## src/rtl/mips_muldiv.sv

```systemverilog
// Iterative MIPS HI/LO multiply/divide: one result bit per clock, then a sign-fix cycle.
// Latency WIDTH+1 cycles start->done; start and MTHI/MTLO are ignored while busy (no queueing).
module mips_muldiv #(
    parameter int WIDTH = 32
) (
    input  logic             clk,
    input  logic             nrst,
    input  logic             start,
    input  logic [1:0]       op,
    input  logic [WIDTH-1:0] a,
    input  logic [WIDTH-1:0] b,
    input  logic             hi_we,
    input  logic             lo_we,
    input  logic [WIDTH-1:0] wdata,
    output logic             busy,
    output logic             done,
    output logic             div_by_zero,
    output logic [WIDTH-1:0] hi,
    output logic [WIDTH-1:0] lo
);
    localparam int CW = $clog2(WIDTH);

    typedef enum logic [1:0] {IDLE, RUN, FIX} state_t;

    state_t             state, state_nxt;
    logic [CW-1:0]      cnt;
    logic [2*WIDTH-1:0] acc;
    logic [WIDTH-1:0]   opr;
    logic               is_div, sign_a, sign_b, b_zero;

    logic               neg_a, neg_b;
    logic [WIDTH-1:0]   abs_a, abs_b;
    logic [WIDTH:0]     mul_sum, div_shift, div_diff;
    logic [2*WIDTH-1:0] mul_next, div_next, prod_fix;
    logic [WIDTH-1:0]   quo, rem, quo_fix, rem_fix;

    assign neg_a = ~op[0] & a[WIDTH-1];
    assign neg_b = ~op[0] & b[WIDTH-1];
    assign abs_a = neg_a ? -a : a;
    assign abs_b = neg_b ? -b : b;

    // Multiply: acc = {partial product, remaining multiplier bits}
    assign mul_sum  = {1'b0, acc[2*WIDTH-1:WIDTH]} + {1'b0, (acc[0] ? opr : {WIDTH{1'b0}})};
    assign mul_next = {mul_sum, acc[WIDTH-1:1]};

    // Divide: acc = {partial remainder, dividend bits shifting into quotient}
    assign div_shift = {acc[2*WIDTH-1:WIDTH], acc[WIDTH-1]};
    assign div_diff  = div_shift - {1'b0, opr};
    assign div_next  = div_diff[WIDTH] ? {div_shift[WIDTH-1:0], acc[WIDTH-2:0], 1'b0}
                                       : {div_diff[WIDTH-1:0],  acc[WIDTH-2:0], 1'b1};

    // With a zero divisor the remainder ends up as |a|, so the sign fix recovers raw a in HI
    assign quo      = acc[WIDTH-1:0];
    assign rem      = acc[2*WIDTH-1:WIDTH];
    assign prod_fix = (sign_a ^ sign_b) ? -acc : acc;
    assign quo_fix  = b_zero ? {WIDTH{1'b1}} : ((sign_a ^ sign_b) ? -quo : quo);
    assign rem_fix  = sign_a ? -rem : rem;

    assign busy = (state != IDLE);

    always_ff @(posedge clk) begin
        if (nrst) state <= IDLE;
        else      state <= state_nxt;
    end

    always_comb begin
        state_nxt = state;
        case (state)
            IDLE:    if (start) state_nxt = RUN;
            RUN:     if (cnt == CW'(WIDTH - 1)) state_nxt = FIX;
            FIX:     state_nxt = IDLE;
            default: state_nxt = IDLE;
        endcase
    end

    always_ff @(posedge clk) begin
        if (nrst) begin
            cnt         <= '0;
            acc         <= '0;
            opr         <= '0;
            is_div      <= 1'b0;
            sign_a      <= 1'b0;
            sign_b      <= 1'b0;
            b_zero      <= 1'b0;
            done        <= 1'b0;
            div_by_zero <= 1'b0;
            hi          <= '0;
            lo          <= '0;
        end else begin
            done        <= (state == FIX);
            div_by_zero <= (state == FIX) && is_div && b_zero;
            case (state)
                IDLE: begin
                    if (hi_we) hi <= wdata;
                    if (lo_we) lo <= wdata;
                    if (start) begin
                        is_div <= op[1];
                        sign_a <= neg_a;
                        sign_b <= neg_b;
                        b_zero <= op[1] && (b == '0);
                        cnt    <= '0;
                        if (op[1]) begin
                            acc <= {{WIDTH{1'b0}}, abs_a};
                            opr <= abs_b;
                        end else begin
                            acc <= {{WIDTH{1'b0}}, abs_b};
                            opr <= abs_a;
                        end
                    end
                end
                RUN: begin
                    cnt <= cnt + 1'b1;
                    acc <= is_div ? div_next : mul_next;
                end
                FIX: begin
                    if (is_div) begin
                        hi <= rem_fix;
                        lo <= quo_fix;
                    end else begin
                        hi <= prod_fix[2*WIDTH-1:WIDTH];
                        lo <= prod_fix[WIDTH-1:0];
                    end
                end
                default: ;
            endcase
        end
    end
endmodule

```

## config.mk

```make
export PLATFORM = ihp-sg13g2
export DESIGN_NAME = mips_muldiv
export DESIGN_NICKNAME = d
export VERILOG_FILES = /design/src/rtl/mips_muldiv.sv
export SDC_FILE = /design/constraint.sdc
export NUM_CORES = 1
export LEC_CHECK = 0
export ABC_CLOCK_PERIOD_IN_PS = 4200
export BUFFER_PORTS_ARGS = -buffer_cell sg13g2_buf_2
export CORE_MARGIN = 20
export CORE_UTILIZATION = 55
export CTS_BUF_LIST = sg13g2_buf_2
export DETAILED_ROUTE_END_ITERATION = 7
export PLACE_DENSITY = 0.75
export SETUP_SLACK_MARGIN = 0.5
export SYNTH_ARGS = -nofsm -noshare
export SYNTH_HDL_FRONTEND = slang
export SYNTH_SLANG_ARGS = --single-unit
```

## constraint.sdc

```tcl
create_clock -name clk -period 4.2 [get_ports clk]
set_input_delay 0.84 -clock clk [delete_from_list [all_inputs] [get_ports clk]]
set_output_delay 0.84 -clock clk [all_outputs]
set_load 0.01 [all_outputs]
```

* Yosys cells after proc, flatten, opt, wreduce, memory -nomap -nowiden *
Index checks and enable logic that the tools add are counted.

operators by class
  equal/unequal tests = 7
  mux-type cells = 24
  reductions and logical operators = 13
  bitwise operators = 4
  $add $sub $neg = 8

operator list
  kind                                           count
  2-to-1 mux 32 bit                              12
  2-to-1 mux 64 bit                              4
  negation 32 bit                                4
  one-hot mux 32 bit (2 select lines)            2
  one-hot mux 64 bit (2 select lines)            1
  negation 64 bit                                1
  adder 32 x 32 -> 33 bit                        1
  subtractor 33 x 32 -> 33 bit                   1
  logical NOT 32 bit                             1
  one-hot mux 5 bit (2 select lines)             1
  AND reduction 2 bit                            5
  inequality test 2 bit, second input constant   4
  nonzero test 2 bit                             3
  adder 5 x 1 -> 5 bit, second input constant    1
  == test 5 bit, second input constant           1
  2-to-1 mux 5 bit                               1
  2-to-1 mux 2 bit                               2
  one-hot mux 2 bit (2 select lines)             1
  logical AND 1 bit                              3
  bitwise AND 1 bit                              2
  == test 2 x 1 -> 1 bit, second input constant  1
  == test 2 bit, second input constant           1
  logical NOT 2 bit                              1
  NOT 1 bit                                      1
  XOR 1 bit                                      1

word-level totals
  bits in registers = 173
  logic and storage cells = 68
  input bits = 103

* Logic depth before layout (Yosys ltp) *
Gate-level depths: netlist of run 1.

  depth after elaboration = 6
  mapped depth = 21
  depth with buffers taken out = 15

* Worst setup path before layout of run 1 *
No wires, ideal clock.

  kind = input port to flip-flop
  start point = in a[0]
  end point = reg acc[31]
  setup time = 0.127 ns
  path buffers = 5
  arrival time = 3.089 ns
  stages = 20
  required time = 4.073 ns
  path slack = 0.985 ns
  cells stage by stage = buf_2 or4_1 buf_1 nor4_1 nand3b_1 buf_1 nor4_1 nor2b_1 nand2b_1 buf_1 or3_1 buf_1 nor4_1 nor2b_1 nor2b_1 o21ai_1 mux2_1 a21oi_2 nand2_1 a21oi_1

on the way
  longest elaborated chain between the ends = 5

ends and longest elaborated chain
  what                                 RTL line  text
  start, declared                      10        input logic [WIDTH-1:0] a,
  negation 32 bit                      39        assign abs_a = neg_a ? -a : a;
  2-to-1 mux 32 bit                    39
  2-to-1 mux 32 bit                    102       if (op[1]) begin
  2-to-1 mux 64 bit                    96        if (start) begin
  one-hot mux 64 bit (2 select lines)  92        case (state)
  end signal, assigned                 103       acc <= {{WIDTH{1'b0}}, abs_a};
  end signal, assigned                 106       acc <= {{WIDTH{1'b0}}, abs_b};
  end signal, assigned                 113       acc <= is_div ? div_next : mul_next;
  end, declared                        27        logic [2*WIDTH-1:0] acc;

Every way passes these cells. The select of a mux whose other input is x is not followed.
A chain may end at the register's enable or synchronous reset.

* Worst setup path after layout of run 1 *
  start point = reg opr[2]
  end point = reg acc[35]

on the way
  longest elaborated chain between the ends = 4
  elaborated cells between the ends (all ways) = 6
  those cells by class = 2 x add/sub; 4 x mux

ends and longest elaborated chain
  what                                                                      RTL line  text
  start, declared                                                           28        logic [WIDTH-1:0] opr;
  start signal, assigned                                                    104       opr <= abs_b;
  start signal, assigned                                                    107       opr <= abs_a;
  subtractor 33 x 32 -> 33 bit / 2-to-1 mux 32 bit (equally long branches)  48, 43
  2-to-1 mux 64 bit / adder 32 x 32 -> 33 bit (equally long branches)       49, 43
  2-to-1 mux 64 bit (*)                                                     113
  one-hot mux 64 bit (2 select lines) (*)                                   92

Mark *: on every way between the ends. The rest lies on a longest branch, timed or not.

==> results_dict.tcl, run 1 <==
set metrics [dict create \
    outcome "complete, but fails checks" \
    violations "max-fanout violations" \
    place.gp.congestion 0.585 \
    drt_iter0_drc 1283 \
    port_buffers 169 \
    worstSetupPathType "flip-flop to flip-flop" \
    antennaDiodeCount 0 \
    first_pass_iters 5 \
    timing.final.crit_share 0.820 \
    hold_violations 0 \
    worstMarginPinSlew_ns 0.468 \
    yosysWarnings 1 \
    holdPathEnd "lo[1]" \
    r2r_slack_ns 0.76 \
    postCtsHoldBufs 0 \
    routed-wl-metal4_um 4460 \
    min_from "lo[1]" \
    numCtsBuffers 49 \
    cp-end-kind "flip-flop" \
    max_freq_mhz 290 \
    wl_metal3_um 35900 \
    fin_nets 2739 \
    worst_ep_required_time_ns 4.51 \
    drv_cap 0 \
    grt_max_degree 17 \
    r2r-start "opr[2]" \
    synth_cells 2316 \
    clock_sinks 173 \
    remaining_drc_errors 0 \
    h-tree-depth 5 \
    grt_pass1_vias 16196 \
    ctsLongestPathBuffers 3 \
    holdPathStages 2 \
    ir_drop_mv 3.96 \
    mostFrequentLayoutCells "nor2_1 (277), o21ai_1 (276), buf_2 (221)" \
    cts_root_buf "buf_2" \
    placed_area_um2 31500 \
    area_growth_pct 8.86 \
    chipWidth_um 271 \
    grt_use_total 0.133 \
    wl_metal2_um 35500 \
    min_period_ns 3.44 \
    vias 16932 \
    initial_core_util 0.562 \
    drv_slew 0 \
    yosysSeqAreaShare 0.288 \
    viasPerCell 6.40 \
    grt_pass1_wl_um 114000 \
    syn_area_per_cell_um2 12.7 \
    timing.rr.end "acc[35]" \
    final_util 0.612 \
    drv_fanout 1 \
    ys_ff_latch 173 \
    drive_gt1_frac 0.0876 \
    slew_headroom 0.813 \
    synthesis.area_um2 29400 \
    clock_latency_ns 0.46 \
    overflow 0 \
    final_common_cell "nor2_1" \
    die-area_um2 73600 \
    drt-wirelength-per-cell_um 28.8 \
    core.rowCount 60 \
    reg2regPathDepth 17 \
    tns_ns 0 \
    die_h_um 271 \
    p_leak_nw 1390 \
    startpoint_type "flip-flop" \
    pin_count 170 \
    clock_skew_ns 0.0358 \
    arrival_ns 3.75 \
    tritoncts "built" \
    powerDensity_nw_per_um2 126 \
    setup_viol 0 \
    ant_nets 0 \
    routed_wl_um 76200 \
    clk_pin_slew_ns 0.09 \
    hold_path_class "flip-flop to flip-flop" \
    core-area_um2 52400 \
    highest_layer "Metal5" \
    dpl.hpwl_um 63000 \
    rsz0062_at_grt "false" \
    critPathMaxFanout 7 \
    fin_area_um2 32100 \
    antenna_found_initial 1 \
    synth_cell_types 33 \
    tap_cells 0 \
]
cells by family after synthesis:
| kind of cell | after synthesis | synth area share |
|---|---|---|
| other | 1 | 0.000247 |
| DFF | 173 | 0.288 |
| buffers and inverters | 358 | 0.0899 |
| AOI/OAI and AO/OA | 600 | 0.199 |
| muxes | 109 | 0.0672 |
| and+or+nand+nor | 838 | 0.239 |
| xor gates and xnor gates | 237 | 0.117 |
critical path, cell delays in order (launching register included):
cell	delay [ns]
dfrbpq_1	0.25
buf_1	0.17
inv_1	0.10
a22oi_1	0.09
nand4_1	0.19
a21o_1	0.22
a22oi_1	0.22
a21o_1	0.21
a21oi_1	0.13
a21oi_1	0.20
nor4_1	0.10
nor3_1	0.20
mux2_1	0.27
nor2_1	0.37
buf_1	0.28
nor2_1	0.09
xnor2_1	0.10
o21ai_1	0.09
registers in the layout (all words and copies together) (netlist names), 2 cells and up:
name,cells
acc,64
cnt,5
hi,32
lo,32
opr,32
state,2
worst max path at each step:
stage	from	to	slack, ns	cells past startpoint
5_1_grt	opr[2]	acc[35]	0.52	17
2_1_floorplan	a[0]	acc[31]	0.98	20
3_3_place_gp	a[0]	acc[31]	0.58	16
6_report	opr[2]	acc[35]	0.76	17
3_5_place_dp	a[1]	acc[31]	0.44	16
4_1_cts	opr[2]	acc[39]	0.82	17
where the power goes:
| part | switching [mW] | internal [mW] |
|---|---|---|
| Sequential | 0.0825 | 2.33 |
| Combinational | 0.551 | 0.369 |
| Clock | 0.464 | 0.242 |
| Total | 1.10 | 2.94 |
cells in the mapped netlist, drive strengths merged:
cell type	number	area, um^2
inv	69	376
and3	8	102
xnor2	165	2400
nand2b	67	608
a21oi	202	1840
o21ai	276	2500
mux2	109	1980
nor2b	54	490
nor3	66	606
a21o	26	330
and2	30	272
nand4	15	163
nor2	277	2010
xor2	72	1050
buf	289	2270
or3	6	76.2
dfrbpq	173	8480
nand3b	14	178
a22oi	58	629
nor4	28	392
a221oi	38	552
nand3	33	299
nand2	212	1540
tiehi	1	7.26
or2	19	172
and4	1	14.5
or4	8	116
per-layer routing:
metal,global-route usage,up-vias
Metal5,0.000235,-
Metal4,0.00552,31
Metal3,0.224,716
Metal2,0.311,7820
Metal1,-,8365
layout make-up:
cell class              count  area [um^2]
fillers                  2928        20300
multi-input cells        1784        18300
flip-flops and latches    173         8480
repair buffers            386         3110
tie cells                 173         1260
clock buffers              49          445
inverters                  69          376
clock inverters            13         70.8
stage by stage:
step                cells  hold slack, ns  setup slack (ns)  power [mW]
floorplan            2488           0.280             0.985        3.08
global placement     2583           0.303             0.581        3.33
detailed placement   2583           0.307             0.441        3.35
CTS                  2645           0.332             0.819        4.01
global route         2647           0.355             0.521        4.19
finish               2647           0.332             0.758        4.04
what timing repair did:
action | in CTS | in global routing
gates resized for setup | 0 | 0
setup buffers | 0 | 2
setup endpoints to repair | 0 | 2
Note: power is estimated with default switching activity, not from simulation.
==> run 2, diff against run 1 <==
ABC_CLOCK_PERIOD_IN_PS = 3200   (was 4200)
clock period = 3.2 ns   (was 4.2 ns; I/O delays follow)
==> results_dict.tcl, run 2 (same netlist as run 1, synthesis figures left out) <==
set metrics [dict create \
    antenna_found_initial 1 \
    die-area_um2 73600 \
    chipWidth_um 271 \
    grt_use_metal3 0.230 \
    slew_headroom 0.779 \
    gr-usage-metal2 0.317 \
    grt_max_degree 17 \
    max_stage_delay_ns 0.23 \
    grt_use_total 0.137 \
    overflow 0 \
    clk_pin_slew_ns 0.08 \
    dp_slack_ns 0.0923 \
    metal4_usage 0.00829 \
    pin_count 170 \
    drv_slew 0 \
    first_pass_iters 5 \
    worstMarginPinSlew_ns 0.555 \
    rsz0062_at_grt "true" \
    stdcell_count 2766 \
    min_from "b_zero" \
    violations "max-fanout violations" \
    powerDensity_nw_per_um2 161 \
    r2r_slack_ns 0.31 \
    max_freq_mhz 346 \
    tap_cells 0 \
    regMostFlops "acc" \
    startpoint_type "flip-flop" \
    largest_reg_flops 64 \
    drt_iter0_drc 1314 \
    clock_sinks 173 \
    r2r-start "acc[33]" \
    area_growth_pct 13.7 \
    viasPerCell 6.42 \
    placed_cells 2607 \
    clock_skew_ns 0.0368 \
    outcome "complete, but fails checks" \
    crit_path_top_delay_cell "dfrbpq_2" \
    drive_gt1_frac 0.129 \
    crit_start "acc[33]" \
    critPathMaxFanout 8 \
    ir_drop_mv 3.81 \
    reg2regPathDepth 29 \
    die_h_um 271 \
    port_buffers 169 \
    tns_ns 0 \
    mostFrequentLayoutCells "buf_1 (285), nor2_1 (276), o21ai_1 (276)" \
    tritoncts "built" \
    final_common_cell "buf_1" \
    numCtsBuffers 49 \
    grt_pass1_vias 16526 \
    p_leak_nw 1320 \
    setup_viol 0 \
    cts_root_buf "buf_2" \
    drv_fanout 1 \
    core-area_um2 52400 \
    holdPathEnd "b_zero" \
    clock_latency_ns 0.47 \
    seqPwrFrac 0.587 \
    pwr-share-clk 0.173 \
    arrival_ns 3.22 \
    timing.final.crit_share 0.904 \
    worst_ep_required_time_ns 3.52 \
    grt_pass1_wl_um 117000 \
    antennaDiodeCount 0 \
    cp-end-kind "flip-flop" \
    final_util 0.639 \
    h-tree-depth 5 \
    initial_core_util 0.562 \
    place.gp.congestion 0.624 \
    drt-wirelength-per-cell_um 29.0 \
    routed_wl_um 80300 \
    power_mw 5.40 \
    finalWorstSetupSlack_ns 0.308 \
    swShare 0.275 \
    timing.rr.end "hi[5]" \
    core.rowCount 60 \
    p_sw_mw 1.49 \
    min_period_ns 2.89 \
    ant_nets 0 \
    top_usage_layer "Metal2" \
    remaining_drc_errors 0 \
    dpl.hpwl_um 64900 \
    cp_common_cell "buf_1" \
    fin_nets 2858 \
    postCtsHoldBufs 0 \
    vias 17759 \
    power.internal_mw 3.92 \
    drv_cap 0 \
    hold_path_class "flip-flop to flip-flop" \
    worstSetupPathType "flip-flop to flip-flop" \
    holdPathStages 2 \
    hold_violations 0 \
    power_frac_comb 0.240 \
    ctsLongestPathBuffers 3 \
]
[run 2: changes by cell type in the layout (fill, tap and decap cells not counted), moves of 9 or more]
cell,previous run,this run
dfrbpq_1,173,145
nor4_2,8,20
a21oi_1,200,190
nor4_1,20,8
dfrbpq_2,0,28
buf_2,221,253
buf_1,214,285
a21oi_2,2,12
buf_4,0,9
[run 2: how the worst max path moves through the flow]
stage	depth (start not counted)	end	slack (ns)
after global routing	29	hi[5]	0.25
final	29	hi[5]	0.31
after global placement	16	acc[31]	0.20
after floorplan	20	acc[31]	0.36
after CTS	18	acc[61]	0.50
after detailed placement	17	acc[31]	0.09
[run 2: layer usage]
metal | vias to the layer above | routed length (um)
Metal5 | - | 99
Metal3 | 935 | 37600
Metal4 | 30 | 6670
Metal2 | 8202 | 36000
Metal1 | 8592 | -
[run 2: power by group through the flow]
stage | registers (mW) | logic [mW] | clock network [mW]
final | 3.17 | 1.30 | 0.936
after global routing | 3.17 | 1.40 | 1.02
after detailed placement | 3.23 | 1.19 | 0
after global placement | 3.22 | 1.17 | 0
after floorplan | 3.15 | 0.893 | 0
after CTS | 3.16 | 1.21 | 0.918
[run 2: worst max-delay path: cells and delay by family (launching register included)]
family                 cells  cell delay, ns
buffers and inverters     24            1.88
AND/OR/NAND/NOR            2            0.40
flip-flops                 1            0.23
AO/OA/AOI/OAI              2            0.14
XOR/XNOR                   1            0.11
[run 2: stage by stage]
step / area [um^2] / hold WS [ns]
CTS: 32500 / 0.334
detailed placement: 31800 / 0.315
global route: 33500 / 0.330
global placement: 31800 / 0.308
floorplan: 30800 / 0.280
finish: 33500 / 0.330
[run 2: layout make-up]
| cell class | instances | area (um^2) |
|---|---|---|
| clock inverter | 13 | 70.8 |
| clock buffer | 49 | 445 |
| fill | 2849 | 18900 |
| multi-input combinational | 1784 | 18600 |
| timing repair buffer | 505 | 4210 |
| tie | 173 | 1260 |
| inverter | 69 | 377 |
| sequential | 173 | 8530 |
[run 2: what timing repair did]
item / in CTS / in global routing
endpoints found under the setup margin: 64 / 71
endpoints found under the hold margin: 0 / 0
pin swaps: 12 / 69
setup buffers: 18 / 79
resized for setup: 27 / 95
